## src/rtl/core_bus_avalon.sv

```systemverilog
// Core bus to Avalon-MM pipelined master bridge; one outstanding transaction, no bursts.
// Optional request timeout is enabled by defining CORE_BUS_TIMEOUT_EN.
module core_bus_avalon #(
  parameter int unsigned ADDR_W         = 30,
  parameter int unsigned TIMEOUT_CYCLES = 1024
) (
  input  logic              clk,
  input  logic              rst_n,
  input  logic [ADDR_W-1:0] bus_addr,
  input  logic              bus_start,
  input  logic              bus_write,
  input  logic [31:0]       bus_data_wr,
  input  logic [3:0]        bus_data_be,
  output logic              bus_ready,
  output logic [31:0]       bus_data_rd,
  output logic [31:0]       avl_address,
  output logic              avl_read,
  output logic              avl_write,
  output logic [31:0]       avl_writedata,
  output logic [3:0]        avl_byteenable,
  input  logic              avl_waitrequest,
  input  logic [31:0]       avl_readdata,
  input  logic              avl_readdatavalid,
  output logic              bus_timeout
);

  typedef enum logic [1:0] {StIdle, StReq, StRdWait, StDone} state_e;

  state_e              state_q, state_d;
  logic [ADDR_W-1:0]   addr_q;
  logic [31:0]         wdata_q;
  logic [3:0]          be_q;
  logic                write_q, write_d;
  logic [31:0]         rdata_q, rdata_d;
  logic                ready_q, ready_d;
  logic                read_q, read_d;
  logic                wr_req_q, wr_req_d;
  logic                accept_start;

  assign accept_start = (state_q == StIdle) && bus_start;

`ifdef CORE_BUS_TIMEOUT_EN
  localparam int unsigned CntW = $clog2(TIMEOUT_CYCLES + 1) + 1;
  logic [CntW-1:0] cnt_q, cnt_d;
  logic            tmo_q, tmo_d;
`endif

  always_comb begin
    state_d = state_q;
    rdata_d = rdata_q;
    write_d = accept_start ? bus_write : write_q;
`ifdef CORE_BUS_TIMEOUT_EN
    tmo_d   = tmo_q;
`endif
    unique case (state_q)
      StIdle: begin
        if (bus_start) state_d = StReq;
      end
      StReq: begin
        if (!avl_waitrequest) begin
          if (write_q) begin
            state_d = StDone;
          end else if (avl_readdatavalid) begin
            rdata_d = avl_readdata;
            state_d = StDone;
          end else begin
            state_d = StRdWait;
          end
        end
      end
      StRdWait: begin
        if (avl_readdatavalid) begin
          rdata_d = avl_readdata;
          state_d = StDone;
        end
      end
      StDone: state_d = StIdle;
      default: state_d = StIdle;
    endcase
`ifdef CORE_BUS_TIMEOUT_EN
    // A normal completion in the final cycle wins over the forced one.
    if ((state_q == StReq || state_q == StRdWait) && (state_d == state_q) &&
        (cnt_q == CntW'(TIMEOUT_CYCLES - 1))) begin
      state_d = StDone;
      rdata_d = 32'hDEAD_BEEF;
      tmo_d   = 1'b1;
    end
    if (state_d != state_q) begin
      cnt_d = '0;
    end else if (state_q == StReq || state_q == StRdWait) begin
      cnt_d = cnt_q + 1'b1;
    end else begin
      cnt_d = cnt_q;
    end
`endif
    // Request/ready flops are loaded from the next state so the outputs stay registered.
    read_d   = (state_d == StReq) && !write_d;
    wr_req_d = (state_d == StReq) && write_d;
    ready_d  = (state_d == StDone);
  end

  always_ff @(posedge clk or negedge rst_n) begin
    if (!rst_n) begin
      state_q  <= StIdle;
      addr_q   <= '0;
      wdata_q  <= '0;
      be_q     <= '0;
      write_q  <= 1'b0;
      rdata_q  <= '0;
      ready_q  <= 1'b0;
      read_q   <= 1'b0;
      wr_req_q <= 1'b0;
    end else begin
      state_q  <= state_d;
      write_q  <= write_d;
      rdata_q  <= rdata_d;
      ready_q  <= ready_d;
      read_q   <= read_d;
      wr_req_q <= wr_req_d;
      if (accept_start) begin
        addr_q  <= bus_addr;
        wdata_q <= bus_data_wr;
        be_q    <= bus_data_be;
      end
    end
  end

`ifdef CORE_BUS_TIMEOUT_EN
  always_ff @(posedge clk or negedge rst_n) begin
    if (!rst_n) begin
      cnt_q <= '0;
      tmo_q <= 1'b0;
    end else begin
      cnt_q <= cnt_d;
      tmo_q <= tmo_d;
    end
  end
  assign bus_timeout = tmo_q;
`else
  assign bus_timeout = 1'b0;
`endif

  assign bus_ready      = ready_q;
  assign bus_data_rd    = rdata_q;
  assign avl_address    = 32'({addr_q, 2'b00});
  assign avl_read       = read_q;
  assign avl_write      = wr_req_q;
  assign avl_writedata  = wdata_q;
  assign avl_byteenable = be_q;

`ifndef SYNTHESIS
  // A start in DONE is legal (dropped, core re-pulses); only REQ/RDWAIT count as busy.
  always @(posedge clk) begin
    if (rst_n) begin
      assert (!(bus_start && (state_q == StReq || state_q == StRdWait)))
        else $warning("start while busy");
    end
  end
`endif

endmodule

```

## config.mk

```make
export PLATFORM = ihp-sg13g2
export DESIGN_NAME = core_bus_avalon
export DESIGN_NICKNAME = d
export VERILOG_FILES = /design/src/rtl/core_bus_avalon.sv
export SDC_FILE = /design/constraint.sdc
export NUM_CORES = 1
export LEC_CHECK = 0
export ABC_AREA = 1
export BUFFER_PORTS_ARGS = -buffer_cell sg13g2_buf_1
export CAP_MARGIN = 20
export CORE_ASPECT_RATIO = 0.8
export CORE_MARGIN = 20
export CORE_UTILIZATION = 52
export DETAILED_ROUTE_END_ITERATION = 12
export MAX_ROUTING_LAYER = Metal4
export PLACE_DENSITY = 0.89
export SLEW_MARGIN = 15
export SYNTH_ARGS = -nofsm -noshare
export SYNTH_HDL_FRONTEND = slang
export SYNTH_SLANG_ARGS = --single-unit
```

## constraint.sdc

```tcl
create_clock -name clk -period 2.2 [get_ports clk]
set_input_delay 0.22 -clock clk [delete_from_list [all_inputs] [get_ports clk]]
set_output_delay 0.22 -clock clk [all_outputs]
set_load 0.1 [all_outputs]
```

* Yosys cells after proc, flatten, opt, wreduce, memory -nomap -nowiden
Index checks and enable logic that the tools add are counted.
Word-level totals: flip-flop bits (word level) 104, input port bits 104
Cells by class: muxes and demuxes 11, reduce and logical (&&, ||, !) cells 7, eq/ne operators 7
Operators by type and width (count):
- $mux W32 | 3
- $pmux W32 S2 | 1
- $pmux W2 S4 | 1
- $eq A2 B2 Y1 const B | 3
- $mux W2 | 3
- $eq A2 B1 Y1 const B | 2
- $ne A2 B2 Y1 const B | 2
- $logic_and A1 B1 Y1 | 3
- $mux W1 | 3
- $reduce_and A3 Y1 | 1
- $logic_not A2 Y1 | 1
- $reduce_bool A2 Y1 | 1
- $logic_not A1 Y1 | 1

* Depth between registers and ports, before layout
Gate-level depths: netlist of run 1.
word-level depth 6, mapped depth 8, depth with buffers taken out 7

* Least setup slack after synthesis of run 1
OpenSTA, ideal clock, no wires.
path type reg2reg, from reg state_q[1], to reg rdata_q[10], in the netlist bus_data_rd[10], path slack 1297 ps, cell stages (with the launch flop) 8, data arrival time 782 ps, clock period less this slack 903 ps, library setup time 122 ps, buffers on the path 2, cells stage by stage dfrbpq_1 -> xnor2_1 -> nor2b_2 -> buf_8 -> nand2_2 -> buf_8 -> nand2_2 -> nand2_1
On the way: word-level cells in the longest chain between the ends 3
RTL lines:
- from (decl) | line 29 | state_e state_q, state_d;
- from (signal assigned) | line 104 | state_q <= StIdle;
- from (signal assigned) | line 114 | state_q <= state_d;
- $eq A2 B1 Y1 / $eq A2 B2 Y1 (equally long branches) | line 55 | unique case (state_q)
- $ne A2 B2 Y1 (no source line) / $reduce_bool A2 Y1 (equally long branches)
- $reduce_and A3 Y1 (no source line)
- to (signal assigned) | line 116 | rdata_q <= rdata_d;
- to (decl) | line 34 | logic [31:0] rdata_q, rdata_d;
Several ways; a longest one is shown, not always the timed one. A chain may end at the register's enable or synchronous reset.

* Final worst setup path of run 1
from reg state_q[1], to reg rdata_q[1], in the netlist bus_data_rd[1]
The elaborated chain is that of the path after synthesis.

==> results list, run 1 <==
- The run finished, with violations left.
- The final reports fail on fanout limit.
- TritonRoute pass-1 iters: 4
- Final hold vios: 0
* Area of the core: 14300 um2
- Avg Inst Size Synth: 24.1 um2
- Root buffer selected by CTS: buf_4
- Yosys attributes the largest share of cell area to dfrbpq_1, mux2_1, nand2_2.
- Area growth, synth to finish: 25.5%
- Wire segments on Metal4 add up to 42 um in the final route.
* Clock latency on the worst-skew pair: roughly 0.34 ns
- CTS tree: built
* Xor/xnor share of the synthesized area: less than 1%
- The design received a total of 0 well taps at floorplan.
- Post-detailed-route count of antenna-violating nets: 0
- Antenna fix cells: 0
- Initial antenna violation count: 0
- After clock tree synthesis, the clock-pin slew on the worst setup and hold paths is about 0.040 ns.
- Start point of the worst min-delay path: avl_readdata[18]
- Hold Buf Count CTS: 0
- The highest metal layer carrying signal wires in the routed design is Metal4.
- Sum of overflow across all layers after global routing: 0
- Critical path start-end classification: register to register
- Area share of the largest cell type after synthesis: 66.4%
- Number of gates resized after CTS: 0
* DR DRC count: 0
* Worst slew pin tran: 0.444 ns
* Vias: 3000
- Routed Metal3 length: 8.05 mm
* Highest-count cells in the layout ignoring fill and taps: buf_1, dfrbpq_1, mux2_1
* Dominant cell type by area after synthesis: dfrbpq_1
- Of the synthesized area, sequential elements account for 66.4%.
* Unrepaired setup endpoints after global routing: no
- Max Clock Freq: 0.781 GHz
- Footprint of the multi-input gates: 2280 um2
* Number of port buffers: 204
- CTS max path bufs: 2
* Max Transition Viols Final: 0
- Maximum fanout along the worst path: 8
* Required time of the critical path: 2.42 ns
- Syn. warnings: 1
- Adding up every negative setup slack in the final design gives 0 ns.
- Worst flop-to-flop path startpoint: state_q[1]
- The first routing iteration left 108 violations.
- Synthesized area: 7680 um2
* Setup Skew: 0.00466 ns
- IO Pins: between 200 and 250
* Maximum ir drop on the vdd rail: 12.6 mV
* Final estimated routing congestion in global placement: 0.797
* Initial core utilization: 53.6%
- The routed design could run at a clock period as short as 1.28 ns.
* DIE AREA: 26100 um2
- Measured against its own limit, the worst slew margin works out to 82.3%.
- Fin crit share: 58.2%
* Power density normalized to cell area: 1030 nW/um2
* Die height: 149 um
* Total Routing Usage GR: 12.0%
* Leakage power figure: 357 nW
- Max cap viols: 0
- Entering global routing, the biggest net connects 17 pins.
- The H-tree generated during clock tree synthesis spans 4 levels.
* Wire length of the first global-routing pass: 24.9 mm
- For this design, the sink count on the clock tree is approximately 100.
* Total chip power: 9.95 mW
- Summing the areas of all and, or, nand and nor instances in the mapped netlist gives ~14% of the synthesized area.
- Count of nets after finishing: 666
- Max-fanout violation count: 1
* Unique cell type count in the Yosys netlist: 20
- Summing the areas of all compound-gate instances in the mapped netlist gives 0.236% of the synthesized area.
- For the worst setup path, the data arrival time is 1.50 ns.
* Cell count after synthesis: 318
- Dividing the detail-routed wire length by the instance count gives just under 30 um.
* Hold Path Class: input port to register
* Average via count per standard cell: 5.28
- In this run, synthesis produced a sequential element count of 104.
- Share of layout cells above drive strength 1: 9.15%
- By area, the combinational part of the netlist is dominated by multiplexers.
- The via count of the first global-routing pass was 3437.
- Mux share of post-synthesis cell area: around 16%
- Clock buffers created by TritonCTS: 17
- Number of setup violations in the final report: 0
* Total wirelength of the detailed-routed design: 16.7 mm
- Most common cell after layout, fill and taps aside: buf_1
- Critical Path Sink Type: register
- The worst setup path is launched from a register.
- The floorplan has 28 rows.
- In this run the worst setup path begins at state_q[1].
- Measured along the x axis, the die boundary spans 176 um.
- Registers take between 5000 and 6000 um2.
- The number of setup buffers added after CTS is 0.
- Fill cell total of the finished layout: 659
- After detailed routing, the wire length on Metal2 is 8.61 mm.
* Detailed placer's ending HPWL: 14.3 mm
## cell type report
class                      instances  share of cell area (%)
sequential                       104                    52.9
timing repair buffer             244                    18.4
clock buffer                      17                    4.07
multi-input combinational        187                    23.7
clock inverter                     8                   0.452
tie                                3                   0.226
inverter                           5                   0.301
## state kept, by name (all words and copies together) (netlist names)
name	flops
avl_byteenable	4
bus_data_rd	32
avl_write	1
avl_read	1
bus_ready	1
write_q	1
avl_writedata	32
state_q	2
addr_q	30
## synthesized netlist by cell type
cell type / n
dfrbpq_1: 104
xnor2_1: 1
nor2b_1: 2
tielo: 1
buf_1: 6
nand3_1: 33
nor2b_2: 1
nand2_1: 43
nand2_2: 31
buf_8: 5
buf_2: 8
inv_1: 4
nor3_1: 2
nor2_1: 3
nand3b_1: 1
nor2_2: 2
inv_2: 1
mux2_1: 66
buf_4: 2
a21oi_1: 2
## where the power goes
group	internal, mW	switching (mW)
logic	0.929	3.85
registers	3.83	0.339
clock network	0.560	0.441
## critical path, stage by stage (launching register included)
cell	delay (ns)
dfrbpq_1	0.25
xnor2_1	0.15
nor2b_2	0.10
nand2_2	0.08
buf_1	0.18
buf_1	0.26
nand2_2	0.08
nand2_1	0.05
## layer usage
metal | GRT usage [%] | vias to the layer above
Metal3 | 14.6 | 22
Metal1 | - | 1643
Metal5 | - | -
Metal2 | 20.6 | 1335
Metal4 | 0 | 0
## through the flow
| stage | cells | setup slack (ns) | hold slack, ns | utilization (%) | cell area (um2) |
|---|---|---|---|---|---|
| after global routing | 568 | 0.794 | 0.0308 | 67.3 | 9640 |
| after global placement | 543 | 0.986 | 0.276 | 64.2 | 9200 |
| final | 568 | 0.919 | 0.0551 | 67.3 | 9640 |
| after detailed placement | 543 | 0.923 | 0.279 | 64.2 | 9200 |
| after CTS | 568 | 0.908 | 0.0492 | 67.3 | 9640 |
| after floorplan | 320 | 1.30 | 0.283 | - | 7690 |
## path summary, 6_finish.rpt
path | end | slack, ns | cells past startpoint
worst min-delay path | bus_data_rd[18] | 0.06 | 3
worst max-delay path | bus_data_rd[1] | 0.92 | 7
max in group asynchronous | avl_writedata[23] | 1.46 | 3
min in group asynchronous | addr_q[18] | 0.19 | 1
worst max register to register | bus_data_rd[1] | 0.92 | 7
worst min register to register | bus_data_rd[4] | 0.29 | 2
## logic make-up after synthesis
kind of cell	Yosys count
and+or+nand+nor	118
DFF	104
muxes	66
buffers and inverters	26
AOI/OAI and AO/OA	2
xor gates and xnor gates	1
other	1
No activity file was read; power rests on OpenSTA's default activity.
==> run 2: changes to the inputs <==
--- a/config.mk
+++ b/config.mk
@@ -5,15 +5,15 @@
 export SDC_FILE = /design/constraint.sdc
 export NUM_CORES = 1
 export LEC_CHECK = 0
-export ABC_AREA = 1
+export ABC_AREA = 0
 export BUFFER_PORTS_ARGS = -buffer_cell sg13g2_buf_1
 export CAP_MARGIN = 20
 export CORE_ASPECT_RATIO = 0.8
 export CORE_MARGIN = 20
-export CORE_UTILIZATION = 52
+export CORE_UTILIZATION = 47
 export DETAILED_ROUTE_END_ITERATION = 12
 export MAX_ROUTING_LAYER = Metal4
-export PLACE_DENSITY = 0.89
+export PLACE_DENSITY = 0.82
 export SLEW_MARGIN = 15
 export SYNTH_ARGS = -nofsm -noshare
 export SYNTH_HDL_FRONTEND = slang
==> constraint.sdc (replaced) <==
create_clock -name clk -period 1.2 [get_ports clk]
set_input_delay 0.12 -clock clk [delete_from_list [all_inputs] [get_ports clk]]
set_output_delay 0.12 -clock clk [all_outputs]
set_load 0.1 [all_outputs]
==> run 2 against run 1 <==
Net effect: the run still ends with fanout limit unresolved; highest routed layer unchanged; largest cell class unchanged; clock power rose to 3.0 times the previous value; maximum frequency rose by 14%; power rose by 95%; synthesized area fell by 4.2%; critical path type unchanged.
==> results list, run 2 <==
* Max cap viols: 0 (unchanged)
- Post-route worst hold slack: 0.0161 ns (-0.0390 ns)
- Required time of the critical path: 1.37 ns (-1.05 ns)
- Standard-cell row count: 28 (unchanged)
- Outcome: finished with violations
- The post-CTS setup buffer count was 0 (unchanged).
- The cell family contributing the most delay on the critical path is simple AND/OR/NAND/NOR gates.
* Hold Path Class: input port to register
- Relative to the synthesized area, the layout overhead comes to 34.5%.
* Unique cell type count in the Yosys netlist: 23 (+15%)
- Worst-path cell chain: nand2b_1 -> or3_1 -> a21o_2 -> buf_2 -> mux2_1
- Clock transition at the registers of the reported paths: 0.03 ns (about the same)
- Highest metal used: Metal4
* Share of layout cells above drive strength 1: 5.52% (-3.6 points)
- Die height: 152 um (+2.2%)
- Critical Path Slowest Stage Cell: dfrbpq_1
* Worst slew pin tran: 0.459 ns (+0.0147 ns)
* Post-layout worst setup margin: 0.0727 ns (-0.846 ns)
* Area of the core: 14800 um2 (+3.2%)
- The routed length on Metal2 was 7.92 mm (-8.1%).
- The first-pass iteration count of the detailed router came to 4 (unchanged).
- The final number of setup-violating endpoints came to 0 (unchanged).
- The post-synthesis sequential element count was 104 (unchanged).
- The leakage power is 392 nW (+9.7%).
* Syn. warnings: 1 (unchanged)
- Combined buffer and inverter count along the critical path: 1 (-1)
- Power density normalized to cell area: 1960 nW/um2 (+90%)
- Of all cell types, the one taking the most synthesized area is dfrbpq_1.
* Sum of overflow across all layers after global routing: 0 (unchanged)
- Sequential cell area fraction in the yosys report: 69.2% (+2.9 points)
- The delay of the slowest cell on the worst path was 0.22 ns (-0.04 ns).
- Final estimated routing congestion in global placement: 0.774 (-2.9%)
- Average wire per cell in the routed design: 32.1 um (+9.3%)
- The peak fanout along the critical path was 8 (unchanged).
- The library cell used most frequently in the layout, excluding fill and tap cells, is buf_1.
- The die footprint is 27300 um2 (+4.5%).
* Maximum ir drop on the vdd rail: 11.9 mV (-5.1%)
- Clock latency on the worst-skew pair: 0.29 ns (-0.05 ns)
* Max Clock Freq: 0.887 GHz (+14%)
- Number of well-tap cells placed: 0 (unchanged)
* CTS max path bufs: 2 (unchanged)
- The total CTS buffers came to 17 (unchanged).
- Cell count after synthesis: 239 (-25%)
* Average via count per standard cell: 5.30 (+0.38%)
- Dominant cells by area after synthesis: dfrbpq_1, mux2_1, buf_16
- IO Pins: 208 (unchanged)
- Number of port buffers: 204 (unchanged)
- Total wirelength of the detailed-routed design: 16.3 mm (-2.5%)
- The average cell area after synthesis was 30.8 um2 (+28%).
- Starting DRC count in detailed routing: 61 (-44%)
- Sorting the synthesized cells by how often they occur yields dfrbpq_1, mux2_1, buf_4.
- The critical path is of the register to register type.
* Depth of the CTS H-tree: 4 (unchanged)
- In the layout the commonest cells are buf_1, dfrbpq_1, mux2_1.
- The die outline width was 180 um (+2.3%).
- Min Tclk post-route: 1.13 ns (-0.154 ns)
- Vias: 2688 (-10%)
- Setup repair after global routing left no endpoint under its margin.
* Max-fanout violation count: 1 (unchanged)
- Data arrival time at the worst-slack endpoint: 1.30 ns (-0.20 ns)
- The worst setup skew after layout is 0.00389 ns (-0.000772 ns).
- Initial antenna violation count: 0 (unchanged)
- Synthesized area: 7360 um2 (-4.2%)
* Worst slew margin relative to its limit: 81.7% (-0.58 points)
* Violated checks: fanout limit
- The starting density of the core was 49.8% (-3.8 points).
* Detailed placer's ending HPWL: 13.5 mm (-5.5%)
* Metal4 wirelength from detailed routing: 203 um (+380%)
* Flip-flop cell with the highest count after synthesis: dfrbpq_1
- The via count of the first global-routing pass was 3059 (-11%).
- TritonCTS built the clock tree.
* Pin count of the biggest net entering global routing: 17 (unchanged)
* Count of nets after finishing: 605 (-9.2%)
- The antenna diode instance count was 0 (unchanged).
- Total Routing Usage GR: 10.8% (-1.2 points)
- Among all cell types in the netlist, the one instantiated most often is dfrbpq_1.
* Routed Metal3 length: 8.17 mm (+1.5%)
- Fin crit share: 93.9% (+36 points)
* Clock sink count: 104 (unchanged)
* Root buffer selected by CTS: buf_8
- Wire length of the first global-routing pass: 23.3 mm (-6.1%)
- Area share of the largest cell type after synthesis: 69.2% (+2.9 points)
* Max Transition Viols Final: 0 (unchanged)
- Final hold vios: 0 (unchanged)
- Post-detailed-route count of antenna-violating nets: 0 (unchanged)
- DR DRC count: 0 (unchanged)
* Critical Path Sink Type: register
* Worst setup timing slack at the placement stage: -0.0556 ns (-0.978 ns)
- Critical path launch point type: register
==> run 2: changes by cell type after synthesis, sizes merged, moves of 2 or more <==
cell / change
and2: +2
nand3: -32
inv: -3
nand2: -73
nor2: -3
nor2b: -2
nand2b: +2
buf: -7
o21ai: +2
mux2: +33
==> run 2: final timing paths <==
path                                    from           endpoint  slack (ns)  cells past startpoint
max                               state_q[1]    bus_data_rd[16]        0.07                      5
min                             bus_addr[12]         addr_q[12]        0.02                      2
max reg2reg                       state_q[1]    bus_data_rd[16]        0.07                      5
min reg2reg                avl_byteenable[0]  avl_byteenable[0]        0.31                      1
max in group asynchronous              rst_n         addr_q[20]        0.60                      3
min in group asynchronous              rst_n  avl_writedata[19]        0.27                      2
==> run 2: cells by family after synthesis <==
kind of cell | share of synthesized area, %
other | 0.0986
AND/OR/NAND/NOR | 1.63
multiplexers | 24.5
AO/OA/AOI/OAI | 0.813
buffers and inverters | 3.77
flip-flops | 69.2
==> run 2: cell type report <==
type	count	area, um2
multi-input cells	118	1980
repair buffers	255	1990
fillers	624	4890
tie cells	3	21.8
inverters	2	10.9
clock buffers	17	749
flip-flops and latches	104	5090
clock inverters	8	43.5
==> run 2: stage by stage <==
| stage | util (%) | instances | area, um2 | power [mW] | setup TNS, ns |
|---|---|---|---|---|---|
| floorplan | - | 241 | 7370 | 15.0 | 0 |
| detailed placement | 60.1 | 469 | 8880 | 16.4 | -0.413 |
| CTS | 65.9 | 498 | 9740 | 19.5 | 0 |
| finish | 66.9 | 507 | 9900 | 19.4 | 0 |
| global route | 66.9 | 507 | 9900 | 20.0 | 0 |
| global placement | 60.1 | 469 | 8880 | 16.3 | -0.0538 |
==> run 2: power breakdown <==
part | internal, mW | switching [mW]
combinational | 1.82 | 6.93
clock | 2.01 | 0.964
sequential | 7.08 | 0.569
total | 10.9 | 8.46
==> run 2: worst register-to-register path: cells and delay by family (launching register included) <==
kind / cells / stage delay [ns]
buf+inv: 1 / 0.16
mux: 1 / 0.15
flops: 1 / 0.22
simple gates: 2 / 0.26
compound gates: 1 / 0.21
==> run 2: timing repair <==
action / CTS / global route
endpoints found under the hold margin: 4 / 9
hold buffers: 4 / 9
gates resized for setup: 2 / 2
endpoints found under the setup margin: 9 / 26
==> run 2: routing by layer <==
metal / vias up / global-route usage (%)
Metal1: 1449 / -
Metal2: 1211 / 17.9
Metal3: 28 / 13.9
Metal4: 0 / 0
Metal5: - / -
==> run 3: changes to the inputs <==
--- a/config.mk
+++ b/config.mk
@@ -10,10 +10,11 @@
 export CAP_MARGIN = 20
 export CORE_ASPECT_RATIO = 0.8
 export CORE_MARGIN = 20
-export CORE_UTILIZATION = 47
+export CORE_UTILIZATION = 48
+export CTS_BUF_LIST = sg13g2_buf_8
 export DETAILED_ROUTE_END_ITERATION = 12
 export MAX_ROUTING_LAYER = Metal4
-export PLACE_DENSITY = 0.82
+export PLACE_DENSITY = 0.84
 export SLEW_MARGIN = 15
 export SYNTH_ARGS = -nofsm -noshare
 export SYNTH_HDL_FRONTEND = slang
==> run 3 against run 2 <==
Net effect: the flow still finishes with violations (fanout limit); clock power down 38%; core utilization down 2.9 points; sequential power about the same; first-iteration DRC count up 64%; largest cell class unchanged.
==> results list, run 3 (synthesized netlist as in run 2, its figures left out) <==
- Outcome: finished with violations
- The antenna diode instance count came to 0 (unchanged).
- Detailed placer's ending HPWL: 13.6 mm (+0.61%)
* Share of layout cells above drive strength 1: 5.62% (+0.10 points)
- Final hold vios: 0 (unchanged)
- The area used by sequential logic in the layout was 5090 um2 (unchanged).
- The final number of setup-violating endpoints is 0 (unchanged).
- Number of well-tap cells placed: 0 (unchanged)
- Final estimated routing congestion in global placement: 0.775 (+0.13%)
* Unrepaired setup endpoints after global routing: no
* Footprint of the multi-input gates: 1980 um2 (about the same)
* Setup Skew: 0.00323 ns (-0.000658 ns)
- Family with the most delay on the worst path: buffers and inverters
- Area growth, synth to finish: 27.2%
- CTS tree: built
- The power per cell area came to 1940 nW/um2 (-0.64%).
- DR DRC count: 0 (unchanged)
- Max cap viols: 0 (unchanged)
- The total wirelength of the detailed-routed design came to 16.0 mm (-1.8%).
- The arrival time at the worst endpoint was 1.22 ns (-0.08 ns).
- Post-detailed-route count of antenna-violating nets: 0 (unchanged)
- The post-CTS setup buffer count came to 0 (unchanged).
- The number of max-fanout violations in the final report came to 1 (unchanged).
* Most common cell after layout, fill and taps aside: buf_1
- The most critical setup path has its startpoint at state_q[1].
- The peak fanout along the critical path is 8 (unchanged).
* Min Tclk post-route: 1.11 ns (-0.0135 ns)
- The H-tree depth came to 4 (unchanged).
* Number of port buffers: 204 (unchanged)
* Critical Path Sink Type: register
* Worst-path cell chain: buf_1 -> nor2_1 -> nand2_1 -> buf_2 -> buf_1 -> mux2_1
- Critical path launch point type: register
- Destination of the worst register-to-register timing path: avl_writedata[12]
- Count of nets after finishing: 596 (-1.5%)
* Share of the core filled with cells in the final layout: 64.0% (-2.9 points)
- The aggregate global-route resource usage is 11.3% (+0.53 points).
* Required time of the critical path: 1.31 ns (-0.06 ns)
- CP peak stage delay: 0.21 ns (about the same)
- Clock tree synthesis selected as its root buffer the cell buf_8.
- The via count of the first global-routing pass came to 3107 (+1.6%).
* Standard-cell row count: 28 (unchanged)
* Max Clock Freq: 0.898 GHz (+1.2%)
* Critical path depth: 6 (+1)
* Worst slew pin tran: 0.456 ns (-0.00277 ns)
* Total chip power: 18.2 mW (-6.0%)
* Die Span X: 178 um (-0.81%)
- The first-pass iteration count of the detailed router was 4 (unchanged).
- Clock buffers created by TritonCTS: 17 (unchanged)
- The number of inserted filler cells in the final layout was 668 (+7.1%).
* Clock transition at the registers of the reported paths: 0.03 ns (about the same)
- Worst flop-to-flop path startpoint: state_q[1]
* IO Pins: 208 (unchanged)
- Critical Path Slowest Stage Cell: buf_1
* Path depth of the worst reg2reg path: 6 (+1)
- Average wire per cell in the routed design: 32.1 um (about the same)
- The DRC marker count from the first detailed-route iteration is 100 (+64%).
- The floorplan core area is 14600 um2 (-1.0%).
- Pin count of the biggest net entering global routing: 17 (unchanged)
* Highest-count cells in the layout ignoring fill and taps: buf_1, dfrbpq_1, mux2_1
- The starting density of the core was 50.3% (+0.52 points).
- The number of buffers on the longest clock path came to 2 (unchanged).
- Leakage power figure: 400 nW (+2.1%)
* Worst slew margin relative to its limit: 81.8% (+0.11 points)
* Critical path start-end classification: register to register
* Die height: 151 um (-0.77%)
- The total number of vias was 2691 (+0.11%).
* Combined buffer and inverter count along the critical path: 3 (+2)
- Total negative setup slack: 0 ns (unchanged)
- The remaining global-route overflow came to 0 (unchanged).
* Violated checks: fanout limit
* Initial antenna violation count: 0 (unchanged)
* Hold Path Class: input port to register
- In this run the worst setup path terminates at avl_writedata[12].
- DIE AREA: 26900 um2 (-1.6%)
- Max Transition Viols Final: 0 (unchanged)
- The average vias per placed instance was 5.40 (+1.9%).
- Cell seen most often among critical-path stages: buf_1
- Post-route worst hold slack: 0.0810 ns (+0.0648 ns)
- Register-to-register path setup slack: 0.09 ns (about the same)
- The total number of clock tree sinks is 104 (unchanged).
* Clock latency on the worst-skew pair: 0.22 ns (-0.07 ns)
- The final period utilization came to 92.8% (-1.1 points).
* Wire length of the first global-routing pass: 23.6 mm (+1.1%)
- Maximum ir drop on the vdd rail: 25.5 mV (+110%)
==> run 3: stage by stage <==
step	worst slack (ns)	instance area (um2)	instances
5_1_grt	0.00304	9360	498
2_1_floorplan	0.224	7370	241
3_5_place_dp	0.0641	8920	473
4_1_cts	0.0630	9360	498
6_report	0.0861	9360	498
3_3_place_gp	0.144	8920	473
==> run 3: what timing repair did <==
item                                   in CTS  in global routing
setup endpoints to repair                   0                  5
endpoints found under the hold margin       0                  0
resized for setup                           0                  1
hold buffers                                0                  0
==> run 3: how the worst min path moves through the flow <==
stage / cells after the start / to / from / slack, ns
floorplan: 0 / addr_q[0] / rst_n / 0.22
global placement: 1 / avl_write / state_q[1] / 0.26
detailed placement: 1 / avl_write / state_q[1] / 0.27
CTS: 2 / avl_writedata[22] / bus_data_wr[22] / 0.06
global route: 2 / avl_writedata[25] / bus_data_wr[25] / 0.06
finish: 2 / avl_writedata[25] / bus_data_wr[25] / 0.08
==> run 3: cell type report <==
type / instances / area share [%]
clock inverters: 8 / 0.465
flip-flops and latches: 104 / 54.4
clock buffers: 17 / 4.28
tie cells: 3 / 0.233
repair buffers: 246 / 19.4
inverters: 2 / 0.116
multi-input cells: 118 / 21.1
==> run 3: worst reg2reg max path: stages (launching register included) <==
cell and delay, ns:
dfrbpq_1 0.20, buf_1 0.12, nor2_1 0.07, nand2_1 0.06, buf_2 0.12, buf_1 0.21, mux2_1 0.21
==> run 3: power breakdown <==
group	internal [mW]	switching, mW	total, mW
logic	1.80	6.91	8.71
registers	7.08	0.564	7.64
clock network	1.05	0.812	1.86
==> run 3: per-layer routing <==
metal	wire [um]	global-route usage, %	part of all wire [%]
Metal5	0	-	0
Metal3	8250	14.8	52
Metal2	7710	18.1	48
Metal4	35	0	0.22
